File: config.mk
export PLATFORM = asap7
export DESIGN_NAME = instruction_fetch
export DESIGN_NICKNAME = d
export VERILOG_FILES = /design/src/rtl/instruction_fetch.sv
export SDC_FILE = /design/constraint.sdc
export NUM_CORES = 1
export LEC_CHECK = 0
export ABC_AREA = 1
export BUFFER_PORTS_ARGS = -buffer_cell BUFx2_ASAP7_75t_R
export CORE_ASPECT_RATIO = 1.4
export CORE_MARGIN = 2
export CORE_UTILIZATION = 57
export CORNER = TC
export CTS_CLUSTER_DIAMETER = 30
export CTS_CLUSTER_SIZE = 10
export DETAILED_ROUTE_END_ITERATION = 10
export HOLD_SLACK_MARGIN = 8.0
export PLACE_DENSITY = 0.85
export RECOVER_POWER = 25
export REMOVE_ABC_BUFFERS = 1
export SYNTH_ARGS = -nofsm -noshare
export SYNTH_HDL_FRONTEND = slang
export SYNTH_SLANG_ARGS = --single-unit
File: constraint.sdc
# times in ps, capacitances in fF
create_clock -name clk -period 440 [get_ports clk]
set_clock_uncertainty 10 [all_clocks]
set_input_delay 66 -clock clk [delete_from_list [all_inputs] [get_ports clk]]
set_output_delay 66 -clock clk [all_outputs]
set_load 0.5 [all_outputs]
File: src/rtl/instruction_fetch.sv
// 6502 fetch front end: program counter, reset/IRQ/NMI vector sequences and BRK injection.
// Optional NMI support is compiled in with `define FETCH_NMI_EN.
module instruction_fetch #(
  parameter logic [15:0] RESET_VECTOR = 16'hFFFC,
  parameter logic [15:0] IRQ_VECTOR   = 16'hFFFE,
  parameter logic [15:0] NMI_VECTOR   = 16'hFFFA
) (
  input  logic        clk,
  input  logic        res,
  input  logic        rdy,
  input  logic [7:0]  data_in,
  input  logic        opcode_fetch,
  input  logic        pc_enable,
  input  logic        pc_load,
  input  logic [15:0] pc_load_value,
  input  logic        vector_start,
  input  logic        irq,
  input  logic        nmi,
  input  logic        irq_disable,
  output logic [15:0] address_out,
  output logic [7:0]  instruction,
  output logic        sync,
  output logic [15:0] pc,
  output logic        interrupt_pending,
  output logic        busy
);

  typedef enum logic [2:0] {
    RST_LO,
    RST_HI,
    RUN,
    VEC_LO,
    VEC_HI
  } state_t;

  state_t      r_state;
  state_t      w_next_state;
  logic [15:0] r_pc;
  logic [15:0] w_next_pc;
  logic [7:0]  r_instruction;
  logic [7:0]  w_next_instruction;
  logic [7:0]  r_vec_lo;
  logic [7:0]  w_next_vec_lo;
  logic        r_int_sel;
  logic        w_next_int_sel;
  logic        w_nmi_pending;
  logic        w_interrupt_pending;
  logic        w_inject;
  logic [15:0] w_vec_base;

`ifdef FETCH_NMI_EN
  logic r_nmi_pending;
  logic r_nmi_prev;
  logic w_nmi_edge;
  logic w_nmi_clear;

  assign w_nmi_edge  = r_nmi_prev & ~nmi;
  assign w_nmi_clear = rdy & (r_state == RUN) & vector_start & r_nmi_pending;

  // Edge detector runs every clock, independent of rdy; a fresh edge beats the clear.
  always_ff @(posedge clk or negedge res) begin
    if (!res) begin
      r_nmi_prev    <= 1'b1;
      r_nmi_pending <= 1'b0;
    end else begin
      r_nmi_prev <= nmi;
      if (w_nmi_edge) begin
        r_nmi_pending <= 1'b1;
      end else if (w_nmi_clear) begin
        r_nmi_pending <= 1'b0;
      end
    end
  end

  assign w_nmi_pending = r_nmi_pending;
`else
  logic w_unused_nmi;

  assign w_unused_nmi  = nmi;
  assign w_nmi_pending = 1'b0;
`endif

  // r_int_sel only ever becomes 1 when an NMI is pending, so without NMI support it stays on IRQ.
  assign w_vec_base          = r_int_sel ? NMI_VECTOR : IRQ_VECTOR;
  assign w_interrupt_pending = w_nmi_pending | (~irq & ~irq_disable);
  assign w_inject            = (r_state == RUN) & opcode_fetch & w_interrupt_pending;

  always_ff @(posedge clk or negedge res) begin
    if (!res) begin
      r_state       <= RST_LO;
      r_pc          <= 16'h0000;
      r_instruction <= 8'h00;
      r_vec_lo      <= 8'h00;
      r_int_sel     <= 1'b0;
    end else if (rdy) begin
      r_state       <= w_next_state;
      r_pc          <= w_next_pc;
      r_instruction <= w_next_instruction;
      r_vec_lo      <= w_next_vec_lo;
      r_int_sel     <= w_next_int_sel;
    end
  end

  always_comb begin
    w_next_state       = r_state;
    w_next_pc          = r_pc;
    w_next_instruction = r_instruction;
    w_next_vec_lo      = r_vec_lo;
    w_next_int_sel     = r_int_sel;
    address_out        = RESET_VECTOR;
    busy               = 1'b1;
    sync               = 1'b0;

    case (r_state)
      RST_LO: begin
        address_out   = RESET_VECTOR;
        w_next_vec_lo = data_in;
        w_next_state  = RST_HI;
      end

      RST_HI: begin
        address_out  = RESET_VECTOR + 16'd1;
        w_next_pc    = {data_in, r_vec_lo};
        w_next_state = RUN;
      end

      RUN: begin
        address_out        = r_pc;
        busy               = 1'b0;
        sync               = opcode_fetch;
        w_next_instruction = w_inject ? 8'h00 : data_in;
        // An injected BRK must re-execute at the same PC, so plain increments are suppressed.
        if (pc_load) begin
          w_next_pc = pc_load_value;
        end else if (pc_enable && !w_inject) begin
          w_next_pc = r_pc + 16'd1;
        end
        if (w_inject || vector_start) begin
          w_next_int_sel = w_nmi_pending;
        end
        if (vector_start) begin
          w_next_state = VEC_LO;
        end
      end

      VEC_LO: begin
        address_out   = w_vec_base;
        w_next_vec_lo = data_in;
        w_next_state  = VEC_HI;
      end

      VEC_HI: begin
        address_out    = w_vec_base + 16'd1;
        w_next_pc      = {data_in, r_vec_lo};
        w_next_int_sel = 1'b0;
        w_next_state   = RUN;
      end

      default: begin
        w_next_state = RST_LO;
      end
    endcase
  end

  assign pc                = r_pc;
  assign instruction       = r_instruction;
  assign interrupt_pending = w_interrupt_pending;

endmodule

# Yosys cells after proc, flatten, opt, wreduce, memory -nomap -nowiden
# Index checks and enable logic that the tools add are counted.
totals:
  output_inout_bits: 43
  n_memories: 0
  ff_bits: 36
  rom_bits: 0
  mem_bits_rw: 0
  latchBits: 0
classes:
  bitwise_logic: 5
  multipliers: 0
  reduce_logical: 13
  n_mux: 12
  n_eq_ne: 7
  shift: 0
  n_div: 0
  order_cmp: 0
  add_sub_neg: 2
op_table:
  columns: ["op", "n"]
  rows:
  - ["case mux 16 bit (4 select lines)", 1]
  - ["two-way mux 16 bit", 2]
  - ["case mux 16 bit (2 select lines)", 1]
  - ["adder 16 x 1 -> 16 bit (second input constant)", 1]
  - ["case mux 3 bit (4 select lines)", 1]
  - ["two-way mux 8 bit", 1]
  - ["== test 3 x 2 -> 1 bit (second input constant)", 2]
  - ["two-way mux 3 bit", 2]
  - ["AND reduction 2 bit", 3]
  - ["AND reduction 3 bit", 2]
  - ["adder 4 x 2 -> 5 bit (second input constant)", 1]
  - ["nonzero test 2 bit", 2]
  - ["OR reduction 2 bit", 2]
  - ["AND 1 bit", 3]
  - ["== test 3 x 1 -> 1 bit (second input constant)", 1]
  - ["== test 3 bit (second input constant)", 1]
  - ["zero test 3 bit", 1]
  - ["two-way mux 1 bit", 3]
  - ["inequality test 3 x 2 -> 1 bit (second input constant)", 1]
  - ["inequality test 2 x 1 -> 1 bit (second input constant)", 1]
  - ["inequality test 2 bit (second input constant)", 1]
  - ["NOT 1 bit", 2]
  - ["case mux 1 bit (2 select lines)", 1]
  - ["logical AND 1 bit", 1]
  - ["2 further kinds", 2]

# Depth between registers and ports, before layout
# Gate-level depths: netlist of the first run.
depth:
  ltp_word: 8
  ltp_mapped: 9
  depth_no_buf: 7

# Worst setup path after synthesis of the first run
# No wires, ideal clock.
synth_path:
  path_type: "flip-flop to output port"
  from: "register r_state[0]"
  to: "output port address_out[10]"
  slack_ps: 133.5
  required_ps: 364.0
  path_buffers: 3
  t_arrival_ps: 230.5
  path_stages_with_launch: 7
  path_cell_list: "DFFASRHQNx1 -> BUFx6f -> NAND2x2 -> NOR2x1 -> BUFx2 -> BUFx2 -> NAND2x1"
synth_via:
  elab_chain_len: 2
synth_rtl:
  columns: ["item", "line", "text"]
  rows:
  - ["from (decl)", "36", "state_t r_state;"]
  - ["from (signal assigned)", "96", "r_state <= w_next_state;"]
  - ["== test 3 bit (tied with other cells)", "114", "case (r_state)"]
  - ["case mux 16 bit (4 select lines) (*)", "114", null]
  - ["to (decl)", "20", "output logic [15:0] address_out,"]
# Mark *: on every way between the ends. The rest lies on a longest branch, timed or not.

# Worst setup path after layout of the first run
layout_path:
  from: "register r_state[0]"
  to: "output port address_out[7]"
# The elaborated chain is that of the path after synthesis.

==> flow_summary.ini, run 1 <==
[final_layout]
diodes = 0
drive_gt1_frac = 0.3116
layoutNonFillerInstCount = 500
final_common_cell = BUFx2
fin_util = 0.7349
final_nets = 464
syn_to_final_growth_pct = 22.39
final_cell_mix = BUFx2 (80), NAND2x1 (56), NOR2x1 (44), INVx1 (36)

[place]
dp_cells = 493
dp_hpwl_um = 736.4
dpl_worst_slack_ps = 113.3
place.gp.congestion = 0.5683
numPortBuffers = 75

[sta]
finalCritPeriodShare = 0.8514
finalSetupTns_ps = 0
max_freq_ghz = 2.669
rsz0062_at_grt = false
period_minus_slack_ps = 374.6
tightest_slew_ps = 165.1
setup_slack_ps = 65.38
finalSetupViolCount = 0
finalHoldViolCount = 0
slew_headroom = 0.4841
drv_slew = 0

[synthesis]
yosysSeqAreaShare = 0.3357
yosysWarnings = 1
syn-cell-area_um2 = 39.53
ys_ff_latch = 35
avgSynthCellArea_um2 = 0.1224
syn_inst = 323
synth.distinct_cells = 22

[run_status]
status = complete, no violations

[grt]
use_m4 = 0.02549
grt_util_m3 = 0.1606
grt_start_max_net_pins = 36
grt_use_total = 0.07198
grt_overflow = 0
grt_pass1_vias = 3009
grtUsagem2 = 0.1298
grt_pass1_wl_um = 1449
top_usage_layer = M3

[worst_setup_path]
worstPathArrival_ps = 299
cp_max_fo = 21
crit_required_ps = 364
critPathLaunch = r_state[0]$_DFFE_PN0P_
critPathKind = reg2out
rr_startpoint = r_state[0]$_DFFE_PN0P_
end_kind = primary output
critPathLaunchType = register

[drt]
routed_via_density = 6.098
firstDrtPassIters = 4
detail_route.wirelength_um = 895
route.antenna.remaining_nets = 0
vias = 3049
post-route-drc-count = 0
drt_iter0_drc = 44
wl_per_cell_um = 1.790

[clocking]
tritoncts.num_buffers = 5
clock-sinks = 35
cts_root_buffer = BUFx2
cts_tree = built
cts_resized = 0
hold_buffers = 0
clockBufferDepth = 2
clkLatencyLatePin_ps = 52
htree_levels = 2
clkTransAtPathRegs_ps = 33
cts_setup_buffers = 0

[power_and_ir_drop]
intPower_w = 0.0003706
clkPwrFrac = 0.088
power_density_mw_per_mm2 = 14220
swShare = 0.4611
ir_drop_v = 0.003681
power_frac_comb = 0.601
p_leak_nw = 33.21
p_switching_w = 0.0003171
seqPwrFrac = 0.311

[min_path]
hp-class = in2reg
hp-start = data_in[6]

[floorplan]
io_pins = 77
fp.dieH_um = 13.85
die_area_um2 = 152.9
start_util = 0.6004
die_x_um = 11.04
rows = 35
fp.coreArea_um2 = 65.83

[flow_run]
cap_viol_max_count = 0
power groups by stage:
| stage | combinational (W) | clock (W) | sequential (W) |
|---|---|---|---|
| floorplan | 0.000318 | 0 | 0.000210 |
| global placement | 0.000411 | 0 | 0.000217 |
| detailed placement | 0.000417 | 0 | 0.000218 |
| CTS | 0.000418 | 0.0000608 | 0.000214 |
| global route | 0.000439 | 0.0000636 | 0.000218 |
| finish | 0.000414 | 0.0000602 | 0.000214 |
sequential cells by signal (all words and copies together), names as in the netlist:
signal and flops:
r_state 3, pc 16, r_vec_lo 8, instruction 8
cells in the mapped netlist (all sizes together):
library cell,count,share of area
AOI21,26,0.077
NAND2,58,0.13
DFFASRHQN,35,0.34
OA22,1,0.0037
OAI21,32,0.094
AOI22,1,0.0037
XNOR2,1,0.0041
BUF,15,0.037
AO21,20,0.044
AND2,24,0.055
TIEHI,1,0.0011
OA21,17,0.044
NOR2,44,0.097
NOR3,2,0.0081
INV,37,0.042
XOR2,1,0.0044
AND3,8,0.018
kinds of logic after synthesis:
logic type | synth area share
simple gates | 0.3091
compound gates | 0.2667
buf+inv | 0.07894
flops | 0.3357
xor+xnor | 0.008484
other cells | 0.001107
critical path, stage by stage, from the launching register on:
cell and delay, ps:
DFFASRHQNx1 99, NAND2x2 33, NOR2x1 29, BUFx6f 37, NAND2x1 17, BUFx2 21
path summary, 6_finish.rpt:
path	endpoint	slack [ps]	cells past startpoint
max	address_out[7]	65	5
min	r_vec_lo[6]$_DFFE_PN0P_	23	3
max reg2reg	pc[15]$_DFFE_PN0P_	112	7
min reg2reg	r_vec_lo[3]$_DFFE_PN0P_	45	1
max in group asynchronous	pc[6]$_DFFE_PN0P_	356	1
min in group asynchronous	r_state[2]$_DFFE_PN0P_	24	1
final cells by class:
cell class,instances,area [um2]
timing repair buffer,81,6.051
inverter,37,1.648
multi-input combinational,235,23.09
tie,35,1.531
fill,392,17.45
sequential,35,13.27
clock buffer,7,0.7436
tap,70,2.041
metrics by stage:
stage	area [um2]	power, W	hold WS, ps
3_3_place_gp	47.63	0.0006276	46.76
6_report	48.38	0.0006878	22.79
4_1_cts	48.38	0.0006929	22.26
2_1_floorplan	39.54	0.0005276	34.84
5_1_grt	48.38	0.0007206	21.16
3_5_place_dp	47.63	0.0006342	47.70
metal layers:
layer	vias to the layer above	wire length [um]
M7	-	0
M6	0	0
M5	0	57
M4	53	89
M3	196	479
M2	1600	268
M1	1200	-
Note: power is estimated with default switching activity, not from simulation.
==> run 2: changes to the inputs <==
--- a/config.mk
+++ b/config.mk
@@ -6,7 +6,6 @@
 export NUM_CORES = 1
 export LEC_CHECK = 0
 export ABC_AREA = 1
-export BUFFER_PORTS_ARGS = -buffer_cell BUFx2_ASAP7_75t_R
 export CORE_ASPECT_RATIO = 1.4
 export CORE_MARGIN = 2
 export CORE_UTILIZATION = 57
@@ -14,8 +13,9 @@
 export CTS_CLUSTER_DIAMETER = 30
 export CTS_CLUSTER_SIZE = 10
 export DETAILED_ROUTE_END_ITERATION = 10
+export DONT_BUFFER_PORTS = 1
 export HOLD_SLACK_MARGIN = 8.0
-export PLACE_DENSITY = 0.85
+export PLACE_DENSITY = 0.75
 export RECOVER_POWER = 25
 export REMOVE_ABC_BUFFERS = 1
 export SYNTH_ARGS = -nofsm -noshare
==> run 2 against run 1 <==
  * Register-to-register slack got worse by 24 ps
  * Largest cell class unchanged
  * Global-route usage is 0.20 points lower
  * Worst hold slack worse by 12 ps
  * Die area unchanged
  * Via count down 7.7%
  * Non-clock buffer count down 62
  * Worst setup slack lost 6.9 ps
==> flow_summary.ini, run 2 (synthesized netlist as in run 1, its figures left out) <==
[sta]
period_minus_slack_ps = 381.5
drv_slew = 0
rsz0062_at_grt = false
max_freq_ghz = 2.621
tightest_slew_ps = 163.2
setup_slack_ps = 58.47
finalSetupTns_ps = 0
slew_headroom = 0.4901
finalHoldViolCount = 0
finalSetupViolCount = 0
finalCritPeriodShare = 0.8671

[drt]
firstDrtPassIters = 3
post-route-drc-count = 0
route.antenna.remaining_nets = 0
routed_via_density = 6.410
wl_per_cell_um = 2.043
drt_iter0_drc = 71
vias = 2814
detail_route.wirelength_um = 897

[power_and_ir_drop]
power_density_mw_per_mm2 = 14380
power_frac_comb = 0.569
p_leak_nw = 27.90
swShare = 0.4857
ir_drop_v = 0.003163
p_switching_w = 0.0003061
p_total_w = 0.0006303
intPower_w = 0.0003242
seqPwrFrac = 0.338
clkPwrFrac = 0.093

[place]
numPortBuffers = 0
dpl_worst_slack_ps = 93.08
dp_hpwl_um = 707.2
place.gp.congestion = 0.5870

[final_layout]
final_common_cell = NAND2x1
drive_gt1_frac = 0.1978
syn_to_final_growth_pct = 10.92
final_nets = 402
register_area_um2 = 13.27
diodes = 0
final_cell_mix = NAND2x1 (56), NOR2x1 (44), INVx1 (36), DFFASRHQNx1 (35), TIEHIx1 (35)
fillers = 409
largest_reg_flops = 16
multiInputGateArea_um2 = 23.09

[grt]
grt_pass1_wl_um = 1377
grt_use_total = 0.07001
grt_overflow = 0
grt_start_max_net_pins = 36
grt_pass1_vias = 2602

[flow_run]
cap_viol_max_count = 0

[worst_setup_path]
worstPathCellList = NAND2x2, NOR2x1, BUFx6f, NAND2x1
end_kind = primary output
cp_max_fo = 26
cpPeakStageDelay_ps = 99
critPathTopFamily = flip-flops
critPathKind = reg2out
cpMaxStageDelayCell = DFFASRHQNx1
worstPathArrival_ps = 306
critPathLaunchType = register
crit_required_ps = 364
path_buf_inv = 1

[clocking]
cts_root_buffer = BUFx2
tritoncts.num_buffers = 5
htree_levels = 2
cts_tree = built
clkLatencyLatePin_ps = 54
clkTransAtPathRegs_ps = 37
clock-sinks = 35
clockBufferDepth = 2

[floorplan]
rows = 35
io_pins = 77
die_x_um = 11.04
die_area_um2 = 152.9
fp.dieH_um = 13.85
fp.coreArea_um2 = 65.83
start_util = 0.6004

[min_path]
hp-class = in2reg

[run_status]
status = complete, no violations
run 2: cell types whose count changed in the layout (fill, tap and decap cells not counted), sizes merged:
cell and change:
BUF -63, INV +2
run 2: metrics by stage:
| stage | std cells | utilization | instance area [um2] | hold WS, ps |
|---|---|---|---|---|
| after floorplan | 342 | - | 39.54 | 34.84 |
| after global placement | 417 | 0.6392 | 42.08 | 35.88 |
| after detailed placement | 417 | 0.6392 | 42.08 | 35.81 |
| after CTS | 435 | 0.6616 | 43.55 | 8.785 |
| after global routing | 439 | 0.6660 | 43.84 | 8.154 |
| final | 439 | 0.6660 | 43.84 | 11.10 |
run 2: worst reg2reg max path, stage delays in order, from the launching register on:
cell and delay, ps:
DFFASRHQNx1 99, NAND2x2 33, NOR2x1 46, NAND2x1 46, INVx1 26, OAI21x1 32, AOI21x1 25, AOI21x1 16
run 2: worst paths after layout:
kind	start	endpoint	slack, ps	depth (start not counted)
hold / removal	data_in[4]	instruction[4]$_DFFE_PN0P_	11	2
max in group asynchronous	res	r_state[1]$_DFFE_PN0P_	358	1
setup reg to reg	r_state[0]$_DFFE_PN0P_	pc[12]$_DFFE_PN0P_	88	7
hold reg to reg	r_vec_lo[2]$_DFFE_PN0P_	r_vec_lo[2]$_DFFE_PN0P_	44	1
setup / recovery	r_state[0]$_DFFE_PN0P_	address_out[10]	58	4
min in group asynchronous	res	r_state[0]$_DFFE_PN0P_	22	1
run 2: layout make-up:
type	instances	share of cell area
Inverter	37	0.03758
Multi-Input combinational cell	235	0.5268
Clock buffer	6	0.01297
Tap cell	70	0.04656
Sequential cell	35	0.3026
Tie cell	35	0.03492
Timing Repair Buffer	19	0.03459
Clock inverter	2	0.003991
run 2: power groups by stage:
stage | Sequential, W | Clock, W | Combinational, W
floorplan | 0.000210 | 0 | 0.000318
global placement | 0.000216 | 0 | 0.000354
detailed placement | 0.000217 | 0 | 0.000358
CTS | 0.000214 | 0.0000589 | 0.000363
global route | 0.000218 | 0.0000619 | 0.000380
finish | 0.000213 | 0.0000587 | 0.000359
run 2: metal layers:
metal  vias up  share of wire  GRT usage  wire length, um
M4          48           0.13    0.03460              116
M7           -              0          0                0
M5           0          0.056    0.02526               50
M2        1500           0.30     0.1327              273
M6           0              0          0                0
M3         189           0.51     0.1479              456
M1        1077              -          -                -
run 2: repair_timing:
action	in CTS	in global routing
setup buffers	0	0
hold buffers	10	4
gates resized for setup	0	0
hold endpoints to repair	44	4
